## src/rtl/ws_systolic_core.sv

```systemverilog
// ws_systolic_core: weight-stationary ROWS x COLS MAC array with on-chip activation
// skew, output deskew, double-buffered weights and a swap that waits for an empty pipe.
module ws_systolic_core #(
  parameter int ROWS   = 4,
  parameter int COLS   = 4,
  parameter int DATA_W = 8,
  parameter int ACC_W  = 32,
  parameter bit SIGNED = 1'b1,
  localparam int IDX_W = (ROWS > 1) ? $clog2(ROWS) : 1
) (
  input  logic                   clk,
  input  logic                   rst,
  input  logic                   in_valid,
  output logic                   in_ready,
  input  logic [ROWS*DATA_W-1:0] in_act_vec,
  input  logic                   w_load_en,
  input  logic [IDX_W-1:0]       w_row_idx,
  input  logic [COLS*DATA_W-1:0] in_weight_vec,
  input  logic                   w_swap,
  output logic                   swap_pending,
  output logic                   busy,
  output logic                   out_valid,
  output logic [COLS*ACC_W-1:0]  out_psum_vec
);
  localparam int LAT = ROWS + COLS + 1;
  localparam int CNT_W = $clog2(LAT + 1);
  localparam logic [IDX_W:0] ROWS_L = (IDX_W + 1)'(ROWS);

  typedef enum logic {ST_RUN = 1'b0, ST_PEND = 1'b1} state_t;

  state_t            state_r, state_n;
  logic              swap_go_s;
  logic              accept_s;
  logic [CNT_W-1:0]  cnt_r;
  logic [LAT-1:0]    vld_r;
  logic              bank_sel_r;
  logic [DATA_W-1:0] bank_r     [2][ROWS][COLS];
  logic [DATA_W-1:0] in_act_r   [ROWS];
  logic [DATA_W-1:0] skew_act_s [ROWS];
  logic [DATA_W-1:0] act_pe_r   [ROWS][COLS];
  logic [ACC_W-1:0]  psum_r     [ROWS][COLS];
  logic [ACC_W-1:0]  mac_s      [ROWS][COLS];
  logic [ACC_W-1:0]  deskew_s   [COLS];

  // Full-width product, sign- or zero-extended (or wrapped) to the accumulator width
  function automatic logic [ACC_W-1:0] mul_ext(input logic [DATA_W-1:0] a, input logic [DATA_W-1:0] b);
    logic signed [2*DATA_W-1:0] sp;
    logic [2*DATA_W-1:0]        up;
    sp = $signed({{DATA_W{a[DATA_W-1]}}, a}) * $signed({{DATA_W{b[DATA_W-1]}}, b});
    up = {{DATA_W{1'b0}}, a} * {{DATA_W{1'b0}}, b};
    if (SIGNED) return ACC_W'(sp);
    else        return ACC_W'(up);
  endfunction

  assign accept_s     = in_valid && in_ready;
  assign in_ready     = (state_r == ST_RUN);
  assign swap_pending = (state_r == ST_PEND);
  assign busy         = (cnt_r != '0);

  // Input capture, valid pipeline and in-flight count
  always_ff @(posedge clk or posedge rst) begin
    if (rst) begin
      for (int r = 0; r < ROWS; r++) in_act_r[r] <= '0;
      vld_r <= '0;
      cnt_r <= '0;
    end else begin
      for (int r = 0; r < ROWS; r++)
        in_act_r[r] <= accept_s ? in_act_vec[r*DATA_W +: DATA_W] : '0;
      vld_r <= {vld_r[LAT-2:0], accept_s};
      if (accept_s && !vld_r[LAT-1])      cnt_r <= cnt_r + CNT_W'(1);
      else if (!accept_s && vld_r[LAT-1]) cnt_r <= cnt_r - CNT_W'(1);
      else                                cnt_r <= cnt_r;
    end
  end

  // Swap state and weight banks; loads always target the bank that is shadow before the edge
  always_ff @(posedge clk or posedge rst) begin
    if (rst) begin
      state_r    <= ST_RUN;
      bank_sel_r <= 1'b0;
      for (int b = 0; b < 2; b++)
        for (int r = 0; r < ROWS; r++)
          for (int c = 0; c < COLS; c++) bank_r[b][r][c] <= '0;
    end else begin
      state_r <= state_n;
      if (w_load_en && ({1'b0, w_row_idx} < ROWS_L))
        for (int c = 0; c < COLS; c++)
          bank_r[~bank_sel_r][w_row_idx][c] <= in_weight_vec[c*DATA_W +: DATA_W];
      if (swap_go_s) bank_sel_r <= ~bank_sel_r;
    end
  end

  // Next-state logic: a requested swap waits until nothing is in flight
  always_comb begin
    state_n   = state_r;
    swap_go_s = 1'b0;
    case (state_r)
      ST_RUN: begin
        if (w_swap) state_n = ST_PEND;
        else        state_n = ST_RUN;
      end
      ST_PEND: begin
        if ((cnt_r == '0) && !accept_s) begin
          state_n   = ST_RUN;
          swap_go_s = 1'b1;
        end else begin
          state_n = ST_PEND;
        end
      end
      default: state_n = ST_RUN;
    endcase
  end

  for (genvar r = 0; r < ROWS; r++) begin : g_skew
    if (r == 0) begin : g_direct
      assign skew_act_s[r] = in_act_r[r];
    end else begin : g_delay
      logic [DATA_W-1:0] dly_r [r];
      // Row r enters the array r cycles late
      always_ff @(posedge clk or posedge rst) begin
        if (rst) begin
          for (int i = 0; i < r; i++) dly_r[i] <= '0;
        end else begin
          dly_r[0] <= in_act_r[r];
          for (int i = 1; i < r; i++) dly_r[i] <= dly_r[i-1];
        end
      end
      assign skew_act_s[r] = dly_r[r-1];
    end
  end

  // Each PE adds its product to the partial sum arriving from the row above
  always_comb begin
    for (int r = 0; r < ROWS; r++) begin
      for (int c = 0; c < COLS; c++) begin
        mac_s[r][c] = ((r == 0) ? '0 : psum_r[(r == 0) ? 0 : r - 1][c])
                    + mul_ext(act_pe_r[r][c], bank_sel_r ? bank_r[1][r][c] : bank_r[0][r][c]);
      end
    end
  end

  // PE registers: activations move right, partial sums move down
  always_ff @(posedge clk or posedge rst) begin
    if (rst) begin
      for (int r = 0; r < ROWS; r++)
        for (int c = 0; c < COLS; c++) begin
          act_pe_r[r][c] <= '0;
          psum_r[r][c]   <= '0;
        end
    end else begin
      for (int r = 0; r < ROWS; r++)
        for (int c = 0; c < COLS; c++) begin
          act_pe_r[r][c] <= (c == 0) ? skew_act_s[r] : act_pe_r[r][(c == 0) ? 0 : c - 1];
          psum_r[r][c]   <= mac_s[r][c];
        end
    end
  end

  for (genvar c = 0; c < COLS; c++) begin : g_deskew
    localparam int D = COLS - 1 - c;
    if (D == 0) begin : g_direct
      assign deskew_s[c] = psum_r[ROWS-1][c];
    end else begin : g_delay
      logic [ACC_W-1:0] dly_r [D];
      // Early columns wait so that all columns leave together
      always_ff @(posedge clk or posedge rst) begin
        if (rst) begin
          for (int i = 0; i < D; i++) dly_r[i] <= '0;
        end else begin
          dly_r[0] <= psum_r[ROWS-1][c];
          for (int i = 1; i < D; i++) dly_r[i] <= dly_r[i-1];
        end
      end
      assign deskew_s[c] = dly_r[D-1];
    end
  end

  // Output register holds the last result between valid cycles
  always_ff @(posedge clk or posedge rst) begin
    if (rst) begin
      out_valid    <= 1'b0;
      out_psum_vec <= '0;
    end else begin
      out_valid <= vld_r[LAT-1];
      if (vld_r[LAT-1])
        for (int c = 0; c < COLS; c++) out_psum_vec[c*ACC_W +: ACC_W] <= deskew_s[c];
    end
  end
endmodule

```

## config.mk

```make
export PLATFORM = ihp-sg13g2
export DESIGN_NAME = ws_systolic_core
export DESIGN_NICKNAME = d
export VERILOG_FILES = /design/src/rtl/ws_systolic_core.sv
export SDC_FILE = /design/constraint.sdc
export NUM_CORES = 2
export LEC_CHECK = 0
export BUFFER_PORTS_ARGS = -buffer_cell sg13g2_buf_2
export CAP_MARGIN = 25
export CORE_ASPECT_RATIO = 0.75
export CORE_MARGIN = 20
export CORE_UTILIZATION = 40
export CTS_CLUSTER_SIZE = 8
export DETAILED_ROUTE_END_ITERATION = 6
export PLACE_DENSITY = 0.59
export SLEW_MARGIN = 20
export SYNTH_ARGS = -nofsm -noshare
export SYNTH_HDL_FRONTEND = slang
export SYNTH_SLANG_ARGS = --single-unit
```

## constraint.sdc

```tcl
create_clock -name clk -period 26.5 [get_ports clk]
set_input_delay 5.3 -clock clk [delete_from_list [all_inputs] [get_ports clk]]
set_output_delay 5.3 -clock clk [all_outputs]
set_load 0.01 [all_outputs]
```

## ihp-sg13g2_excerpts/config.mk

```make
# From ihp-sg13g2/config.mk (excerpt)
# A value set with ?= is a default, which the design's own settings replace.
export DONT_USE_CELLS += \
sg13g2_lgcp_1 \
sg13g2_sighold \
sg13g2_slgcp_1 \
sg13g2_dfrbp_2
export IO_PLACER_V ?= Metal2
export IO_PLACER_H ?= Metal3
export MIN_ROUTING_LAYER    ?= Metal2
export MAX_ROUTING_LAYER    ?= Metal5
```

## ihp-sg13g2_excerpts/tech.lef

```lef
# From ihp-sg13g2/lef/sg13g2_tech.lef (excerpt)
LAYER Metal1
  TYPE ROUTING ;
  DIRECTION HORIZONTAL ;
  PITCH 0.42 ;
  WIDTH 0.16 ;
END Metal1
LAYER Metal2
  TYPE ROUTING ;
  DIRECTION VERTICAL ;
  PITCH 0.48 ;
  WIDTH 0.20 ;
END Metal2
LAYER Metal3
  TYPE ROUTING ;
  DIRECTION HORIZONTAL ;
  PITCH 0.42 ;
  WIDTH 0.20 ;
END Metal3
LAYER Metal4
  TYPE ROUTING ;
  DIRECTION VERTICAL ;
  PITCH 0.48 ;
  WIDTH 0.20 ;
END Metal4
LAYER Metal5
  TYPE ROUTING ;
  DIRECTION HORIZONTAL ;
  PITCH 0.42 ;
  WIDTH 0.20 ;
END Metal5
# From ihp-sg13g2/lef/sg13g2_stdcell.lef (excerpt)
SITE CoreSite
  CLASS CORE ;
  SIZE 0.48 BY 3.78 ;
END CoreSite
```

## ihp-sg13g2_excerpts/setRC.tcl

```tcl
# From ihp-sg13g2/setRC.tcl (excerpt)
# Resistance in kohm and capacitance in pF, per um of wire. Final timing uses extracted values instead.
set_layer_rc -layer Metal2 -resistance 2.53519E-03 -capacitance 1.69121E-04
set_layer_rc -layer Metal3 -resistance 1.54329E-03 -capacitance 1.82832E-04
set_layer_rc -layer Metal4 -resistance 6.31424E-04 -capacitance 1.66454E-04
set_layer_rc -layer Metal5 -resistance 6.84051E-04 -capacitance 8.57431E-05
set_wire_rc -signal -resistance 2.07259E-03 -capacitance 1.73072E-04
set_wire_rc -clock -resistance 2.48603E-03 -capacitance 1.44812E-04
```

## ihp-sg13g2_excerpts/cells.lib

```liberty
/* Parts of the Liberty data used for synthesis and timing (excerpt, values as in the source).
   Cells: for some kinds of gate, the type with the most total area after synthesis. Some cells of
   the worst setup path after synthesis are included. Delay tables are given for some arcs of that
   path, cut to the rows and columns near its slews and loads. Where several tables fit an arc's
   edges, the slowest sets its delay; tables that set no delay on this path are left out. Everything
   else is left out. */
/* ihp-sg13g2/lib/sg13g2_stdcell_typ_1p20V_25C.lib */
library (sg13g2_stdcell_typ_1p20V_25C) {
  delay_model : table_lookup;
  capacitive_load_unit (1,pf);
  leakage_power_unit : "1pW";
  time_unit : "1ns";
  voltage_unit : "1V";
  nom_temperature : 25;
  nom_voltage : 1.2;
  operating_conditions (sg13g2_stdcell_typ_1p20V_25C) {
    process : 1;
    temperature : 25;
    voltage : 1.2;
  }
  lu_table_template (TIMING_DELAY_7x7ds1) {
    variable_1 : input_net_transition;
    variable_2 : total_output_net_capacitance;
  }
  cell (sg13g2_buf_1) {
    area : 7.2576;
    pin (X) {
      direction : "output";
      function : "A";
      timing () {
        related_pin : "A";
        timing_sense : positive_unate;
        timing_type : combinational;
        cell_rise (TIMING_DELAY_7x7ds1) {
          index_1 ("0.0186, 0.0966");
          index_2 ("0.001, 0.0234, 0.039, 0.0648");
          values ( \
            "0.0497009, 0.115315, 0.158891, 0.230819", \
            "0.0829743, 0.149228, 0.192875, 0.26469" \
          );
        }
        cell_fall (TIMING_DELAY_7x7ds1) {
          index_1 ("0.0186, 0.0966");
          index_2 ("0.001, 0.0234");
          values ( \
            "0.0526983, 0.107891", \
            "0.0854813, 0.142136" \
          );
        }
      }
    }
    pin (A) {
      direction : "input";
      capacitance : 0.00226339;
      rise_capacitance : 0.00229273;
      fall_capacitance : 0.00223405;
    }
  }
  cell (sg13g2_dfrbpq_1) {
    area : 48.9888;
    cell_leakage_power : 510.516;
    pin (Q) {
      direction : "output";
      function : "IQ";
    }
    pin (CLK) {
      direction : "input";
      capacitance : 0.00276968;
      rise_capacitance : 0.00296935;
      fall_capacitance : 0.00253673;
    }
    pin (D) {
      direction : "input";
      capacitance : 0.00141962;
      rise_capacitance : 0.00140953;
      fall_capacitance : 0.00142972;
    }
    pin (RESET_B) {
      direction : "input";
      capacitance : 0.00508666;
      rise_capacitance : 0.00509659;
      fall_capacitance : 0.00507838;
    }
    ff (IQ,IQN) {
      clear : "RESET_B'";
      clocked_on : "CLK";
      next_state : "D";
    }
  }
  cell (sg13g2_mux2_1) {
    area : 18.144;
    pin (X) {
      direction : "output";
      function : "(!S*A0)+(S*A1)";
      timing () {
        related_pin : "S";
        timing_sense : negative_unate;
        timing_type : combinational;
        when : "(A0 * !A1)";
        cell_fall (TIMING_DELAY_7x7ds1) {
          index_1 ("0.0966, 0.174, 0.3294, 0.6408");
          index_2 ("0.001, 0.0234, 0.039");
          values ( \
            "0.171992, 0.237997, 0.274246", \
            "0.193266, 0.259153, 0.295551", \
            "0.223782, 0.289763, 0.326061", \
            "0.268417, 0.334422, 0.370815" \
          );
        }
      }
    }
    pin (A0) {
      direction : "input";
      capacitance : 0.00278055;
      rise_capacitance : 0.00282301;
      fall_capacitance : 0.00273808;
    }
    pin (A1) {
      direction : "input";
      capacitance : 0.00288461;
      rise_capacitance : 0.0029269;
      fall_capacitance : 0.00284232;
    }
    pin (S) {
      direction : "input";
      capacitance : 0.00505031;
      rise_capacitance : 0.00509659;
      fall_capacitance : 0.00500403;
    }
  }
  cell (sg13g2_nand2_1) {
    area : 7.2576;
    cell_leakage_power : 81.2456;
    pin (Y) {
      direction : "output";
      function : "!(A*B)";
    }
    pin (A) {
      direction : "input";
      capacitance : 0.00288593;
      rise_capacitance : 0.00292764;
      fall_capacitance : 0.00284422;
    }
    pin (B) {
      direction : "input";
      capacitance : 0.00297812;
      rise_capacitance : 0.00309603;
      fall_capacitance : 0.0028602;
    }
  }
  cell (sg13g2_nand2b_1) {
    area : 9.072;
    pin (Y) {
      direction : "output";
      function : "!(!A_N*B)";
      timing () {
        related_pin : "A_N";
        timing_sense : positive_unate;
        timing_type : combinational;
        cell_fall (TIMING_DELAY_7x7ds1) {
          index_1 ("0.0186, 0.0966");
          index_2 ("0.001, 0.0234, 0.039");
          values ( \
            "0.0626503, 0.158686, 0.222765", \
            "0.0948581, 0.191487, 0.25572" \
          );
        }
      }
    }
    pin (A_N) {
      direction : "input";
      capacitance : 0.00224218;
      rise_capacitance : 0.0022721;
      fall_capacitance : 0.00221226;
    }
    pin (B) {
      direction : "input";
      capacitance : 0.00302537;
      rise_capacitance : 0.00314371;
      fall_capacitance : 0.00290704;
    }
  }
  cell (sg13g2_nor2_1) {
    area : 7.2576;
    pin (Y) {
      direction : "output";
      function : "!(A+B)";
      timing () {
        related_pin : "B";
        timing_sense : negative_unate;
        timing_type : combinational;
        cell_rise (TIMING_DELAY_7x7ds1) {
          index_1 ("0.0186, 0.0966");
          index_2 ("0.001, 0.0234");
          values ( \
            "0.0354437, 0.167884", \
            "0.0583183, 0.203188" \
          );
        }
      }
    }
    pin (A) {
      direction : "input";
      capacitance : 0.00304068;
      rise_capacitance : 0.00301218;
      fall_capacitance : 0.00306918;
    }
    pin (B) {
      direction : "input";
      capacitance : 0.00291906;
      rise_capacitance : 0.00299277;
      fall_capacitance : 0.00284534;
    }
  }
  cell (sg13g2_o21ai_1) {
    area : 9.072;
    cell_leakage_power : 126.64;
    pin (Y) {
      direction : "output";
      function : "!((A1+A2)*B1)";
    }
    pin (A1) {
      direction : "input";
      capacitance : 0.00337155;
      rise_capacitance : 0.00346418;
      fall_capacitance : 0.00327892;
    }
    pin (A2) {
      direction : "input";
      capacitance : 0.0033406;
      rise_capacitance : 0.00352754;
      fall_capacitance : 0.00315366;
    }
    pin (B1) {
      direction : "input";
      capacitance : 0.00320963;
      rise_capacitance : 0.00329962;
      fall_capacitance : 0.00311964;
    }
  }
  cell (sg13g2_xnor2_1) {
    area : 14.5152;
    cell_leakage_power : 194.767;
    pin (Y) {
      direction : "output";
      function : "!(A^B)";
    }
    pin (A) {
      direction : "input";
      capacitance : 0.00562179;
      rise_capacitance : 0.00565498;
      fall_capacitance : 0.0055886;
    }
    pin (B) {
      direction : "input";
      capacitance : 0.00508831;
      rise_capacitance : 0.00510961;
      fall_capacitance : 0.00506701;
    }
  }
}
```

# Word-level counts from Yosys, hierarchy flattened
# Index checks and enable logic that the tools add are counted.
# op_classes
addsub	14
multipliers	16
div	0
n_lt_le_gt_ge	4
n_eq_ne	0
shifts	0
mux	47
n_bitwise	4
reduce_logical	11
# ops
cell	count
$bwmux 256	4
$demux 128 s1	4
$mux 128	4
$add 32x32->32	8
$demux 32 s2	4
$mul 8x8->16	16
$mux 8	21
$add 16x16->17	4
$mux 32	1
$mux 24	1
$mux 16	1
$mux 4	2
$logic_and 1x1->1	6
$add 4x1->4 const B	1
$logic_not 4->1	1
$mux 1	4
$reduce_bool 4->1	1
$sub 4x1->4 const B	1
$ge 3x3->1 const B	1
$lt 3x1->1 const B	1
$not 2->3	1
$ge 2x2->1 const B	1
$logic_not 1->1	2
$lt 2x1->1 const B	1
other kinds (4)	5
# totals
regBits	1248
latch_bits	0
mem_bits_rw	0
romBits	0
out_inout_bits	132
elab_cells	182
n_memories	0

# Logic depth before layout (Yosys ltp)
# logic_depth
ltp_word	11
mapped_depth	37
depth_no_buf	22

# Least setup slack after synthesis
# Ideal clock, no wire load.
# synth_path
path_type	in2reg
startpoint	input w_row_idx[1]
endpoint	register bank_r[198] (netlist name)
t_arrival_ns	6.057
t_required_ns	26.378
setup_slack_ns	20.321
stages	6
path_buffers	3
cell_sequence	buf_1 > nand2b_1 > nor2_1 > buf_1 > buf_1 > mux2_1
# synth_between
elab_chain_len	8
elab_cells_between_ends	21
cone_classes	order compare (2); mux (17); bitwise (1); reduce/logical (1)
# synth_lines
item	line_no	rtl
from (decl)	17	input logic [IDX_W-1:0] w_row_idx,
$not 2->3 (*)	88	bank_r[~bank_sel_r][w_row_idx][c] <= in_weight_vec[c*DATA_W +: DATA_W];
$ge 3x3->1 (not written as such), or another cell as far along	88	
$logic_and 1x1->1 (not written as such) or $mux 128 (tied branches)	88	
$mux 8 (not written as such) or $demux 128 s1 (tied branches)	88	
$demux 32 s2 or $bwmux 256 (tied branches)	88	
$mux 128 (not written as such) or $bwmux 256 (tied branches)	88	
$demux 128 s1 or $bwmux 256 (tied branches)	88	
$bwmux 256 (*)	88	
to (signal, indexed assignment)	88	
to (decl)	37	logic [DATA_W-1:0] bank_r [2][ROWS][COLS];
# Every way passes the cells marked *; elsewhere a longest branch is shown, timed or not.
# A chain may end at the register's enable or synchronous reset.

# Cells and area after synthesis, for the excerpt's cell types
# synth_cells_by_type
cell_type	count	area_um2
dfrbpq_1	1132	55455.3
xnor2_1	1513	21961.5
nand2_1	1536	11147.7
o21ai_1	1223	11095.1
mux2_1	577	10469.1
buf_1	1076	7809.2
nor2_1	819	5944.0
nand2b_1	346	3138.9
other types (39)	5074	55392.1
all cells	13296	182412.8

# Cell delays on the worst setup path before layout
# Ideal clock, no wire load.
# synth_launch
path_type	in2reg
port_arrival_ns	5.3000
# synth_arcs
cell_type	arc	edges	input_transition_ns	fanout	output_load_pF	arc_delay_ns	t_out_ns
buf_1	A to X	fall to fall	0.0000	4	0.0108	0.0688	5.3688
nand2b_1	A_N to Y	fall to fall	0.0424	2	0.0057	0.0926	5.4615
nor2_1	B to Y	fall to rise	0.0500	1	0.0023	0.0526	5.5140
buf_1	A to X	rise to rise	0.0441	6	0.0202	0.1169	5.6310
buf_1	A to X	rise to rise	0.0911	10	0.0510	0.2238	5.8548
mux2_1	S to X	rise to fall	0.2150	1	0.0014	0.2026	6.0573
# synth_path_end
t_arrival_ns	6.0573
t_required_ns	26.3779
setup_slack_ns	20.3206

==> run_results.csv <==
group,metric,value,unit
grt,overflow,0,
detailed_routing,metal3WireLength,180000,um
logic_synthesis,synth_comb_area_leader,"simple AND/OR/NAND/NOR gates",
layout,drive_above_1_share,4.10,%
clock_network,cts_made_buffers,183,
critical_path,rr_worst_depth,30,
clock_network,cts_max_level,5,
timing,setup_viol,0,
power,power_switching_share,37.8,%
timing,clock.fmax,0.127,GHz
logic_synthesis,muxShareOfSynthArea,5.90,%
logic_synthesis,synth_compound_area_share,15.7,%
logic_synthesis,syn_avg_cell_area,13.7,sq um
power,p_int,0.00700,W
timing,worst_pin_slew,0.730,ns
timing,hold_slack,0.187,ns
worst_hold_path,hold_depth,0,
place,numPortBuffers,202,
grt,grt_pass1_vias,83000,
die,ios,203,
critical_path,cp.arrival,8.06,ns
place,dp.cells,12600,
power,powerDensity,61.8,nW/um^2
logic_synthesis,synth_area_leaders,"dfrbpq_1 30%, xnor2_1 12%, nand2_1 6.1%",
die,fp.dieArea,512000,sq um
timing,min_period_over_period,29.6,%
layout,nFillCells,28300,
die,taps,0,
critical_path,cp_slowest_cell,"buf_1",
clock_network,clk-insertion-delay-late,0.41,ns
layout,syn2layout_area_growth,-0.000222,%
timing,hold_violations,0,
logic_synthesis,synth_top_area_share,30.4,%
critical_path,worstSetupPathType,"in -> async",
layout,final_common_cell,"nand2_1",
clock_network,cts_tree,"done",
layout,regArea,55500,sq um
critical_path,cp_cell_sequence,"buf_2 > inv_1 > buf_1 > buf_1 > buf_1 > buf_1 > buf_1 > buf_1 > buf_1 > buf_1 > buf_1 > buf_1 > buf_1",
power,switchingPower,0.00426,W
clock_network,clk_pin_slew,0.02,ns
critical_path,start_kind,"primary input",
status,outcome,"completed",
grt,antenna_found_initial,8,
logic_synthesis,synth_seq_cells,1132,
die,coreArea,454000,sq um
power,leakage,17900,nW
grt,track_usage,8.21,%
place,dpl.hpwl,274000,um
power,ir_drop,0.00444,V
layout,stdcell_area,182000,sq um
grt,grt_max_degree,9,
power,pwr-share-clk,14.8,%
logic_synthesis,syn-num-nets,13400,
critical_path,cp.required,26.71,ns
timing,fin_worst_skew,0.0191,ns
detailed_routing,vias_per_cell,6.38,
power,pwr-share-comb,52.2,%
clock_network,postCtsSetupBuffers,0,
detailed_routing,dr.pass1.iters,5,
die,start_util,40.2,%
power,p_seq_share,33.0,%
flow_run,cap_violations,0,
timing,drv_fanout,0,
logic_synthesis,synth-xor-area-share,15.7,%
place,place.gp.congestion,0.469,
clock_network,clockBufferDepth,4,
timing,tns,0,ns
critical_path,crit_fanout,8,
detailed_routing,drt-metal2-wl,154000,um
worst_hold_path,hold_path_class,"reg -> reg",
logic_synthesis,synthSimpleGateAreaFrac,21.5,%
clock_network,post_cts_resized,0,
grt,grt_pass1_wl,525000,um
detailed_routing,drt_first_iter_violations,3504,
critical_path,cp_common_cell,"buf_1",
clock_network,clock-sinks,1132,
timing,relSlewSlack,70.9,%
clock_network,root_buffer,"buf_16",
layout,fin_cells,12900,
layout,multiInputGateArea,107000,sq um
clock_network,postCtsHoldBufs,0,
detailed_routing,finalWirelength,339000,um
logic_synthesis,ys_seq_area_share,30.4,%
die,die_h,625,um
worst_hold_path,worstHoldStart,"psum_r[106]",
logic_synthesis,yosysTopAreaCell,"dfrbpq_1",
detailed_routing,top_layer_used,"Metal5",
place,placed_cell_area,173000,sq um
layout,nets,12900,
detailed_routing,postRouteAntennaNets,0,
layout,final_cell_mix,"1536 x nand2_1, 1513 x xnor2_1, 1223 x o21ai_1",
critical_path,critPathMaxStageDelay,0.27,ns
logic_synthesis,syn_inst,13300,
timing,min_period,7.85,ns
logic_synthesis,netlist_area,182000,sq um
worst_hold_path,min_to,"g_deskew[0].g_delay.dly_r[74]",
critical_path,reg2reg_from,"bank_sel_r",
critical_path,regToRegEndpoint,"psum_r[462]",
die,rows,154,
timing,rsz0062_at_grt,"no",
timing,final_max_slew_viol_count,0,
detailed_routing,drcViolationCount,0,
logic_synthesis,yosysWarnings,1,
critical_path,crit_start,"rst",
critical_path,reg2reg_slack,20.65,ns
logic_synthesis,ys.flop_type,"dfrbpq_1",
logic_synthesis,synth_cell_types,47,
die,die_x,820,um
detailed_routing,drt-wirelength-per-cell,26.4,um
critical_path,cp-end-kind,"async pin",
detailed_routing,vias,81900,
layout,antenna_cells,0,
detailed_routing,metal4_length,6000,um
routing by layer:
metal / vias up / global-route usage, %
Metal1: 43700 / -
Metal2: 37100 / 16.5
Metal3: 1096 / 16.2
Metal4: 37 / 0.00238
Metal5: - / 0
worst max-delay path by stage:
stage | end
global route | psum_r[387]
floorplan | act_pe_r[0]
global placement | psum_r[388]
detailed placement | psum_r[387]
CTS | psum_r[388]
finish | psum_r[387]
logic make-up after synthesis:
logic type / Yosys count
multiplexers: 591
AO/OA/AOI/OAI: 2826
XOR/XNOR: 1967
buffers and inverters: 2170
flip-flops: 1132
AND/OR/NAND/NOR: 4610
cells in the mapped netlist (2+ instances only):
| library cell | count |
|---|---|
| nor4_1 | 45 |
| nor3_2 | 5 |
| nor2b_2 | 2 |
| nand2_2 | 25 |
| nand2b_2 | 3 |
| a22oi_1 | 281 |
| xnor2_1 | 1513 |
| or2_2 | 3 |
| dfrbpq_1 | 1132 |
| nor4_2 | 8 |
| buf_1 | 1076 |
| inv_4 | 2 |
| and3_2 | 8 |
| buf_16 | 21 |
| nor2_1 | 819 |
| and4_1 | 41 |
| xor2_1 | 454 |
| and2_1 | 424 |
| nand2b_1 | 346 |
| buf_4 | 187 |
| or4_1 | 13 |
| a221oi_1 | 243 |
| buf_8 | 122 |
| o21ai_1 | 1223 |
| a21oi_2 | 37 |
| buf_2 | 356 |
| nand3b_1 | 36 |
| mux2_2 | 13 |
| a21o_2 | 2 |
| nand3_1 | 387 |
| or3_1 | 74 |
| nor2_2 | 10 |
| nand2_1 | 1536 |
| mux2_1 | 577 |
| inv_1 | 402 |
| a21oi_1 | 774 |
| nand4_1 | 166 |
| or2_1 | 219 |
| and3_1 | 77 |
| a21o_1 | 266 |
| nor2b_1 | 175 |
| nor3_1 | 186 |
| inv_2 | 3 |
flip-flops by register name, indices dropped and copies added (netlist names):
name	count
psum_r	300
bank_r	256
act_pe_r	128
g_deskew.g_delay.dly_r	128
out_psum_vec	128
deskew_s	96
g_skew.g_delay.dly_r	48
in_act_r	32
vld_r	9
cnt_r	4
bank_sel_r	1
out_valid	1
swap_pending	1
power groups by stage:
stage	registers, W	logic (W)	clock network (W)
2_1_floorplan	0.00377	0.00544	0
3_3_place_gp	0.00375	0.00583	0
3_5_place_dp	0.00375	0.00589	0
4_1_cts	0.00374	0.00590	0.00167
5_1_grt	0.00380	0.00657	0.00174
6_report	0.00372	0.00588	0.00167
cell type report:
type | count | share of cell area [%]
multi-input combinational | 9994 | 58.7
clock buffer | 202 | 5.01
clock inverter | 1 | 0.00298
timing repair buffer | 1114 | 4.63
inverter | 407 | 1.22
sequential | 1132 | 30.4
through the flow:
| stage | total power, W | utilization (%) | setup WS, ns |
|---|---|---|---|
| finish | 0.0113 | 40.2 | 18.65 |
| global route | 0.0121 | 40.2 | 18.43 |
| CTS | 0.0113 | 40.2 | 18.66 |
| detailed placement | 0.00964 | 38.2 | 18.13 |
| global placement | 0.00959 | 38.2 | 18.12 |
| floorplan | 0.00921 | - | 2.05 |
worst max-delay path: cells and delay by family:
family	cells	cell delay, ns
buffers and inverters	13	2.74
Power figures use the tool's default switching activity.
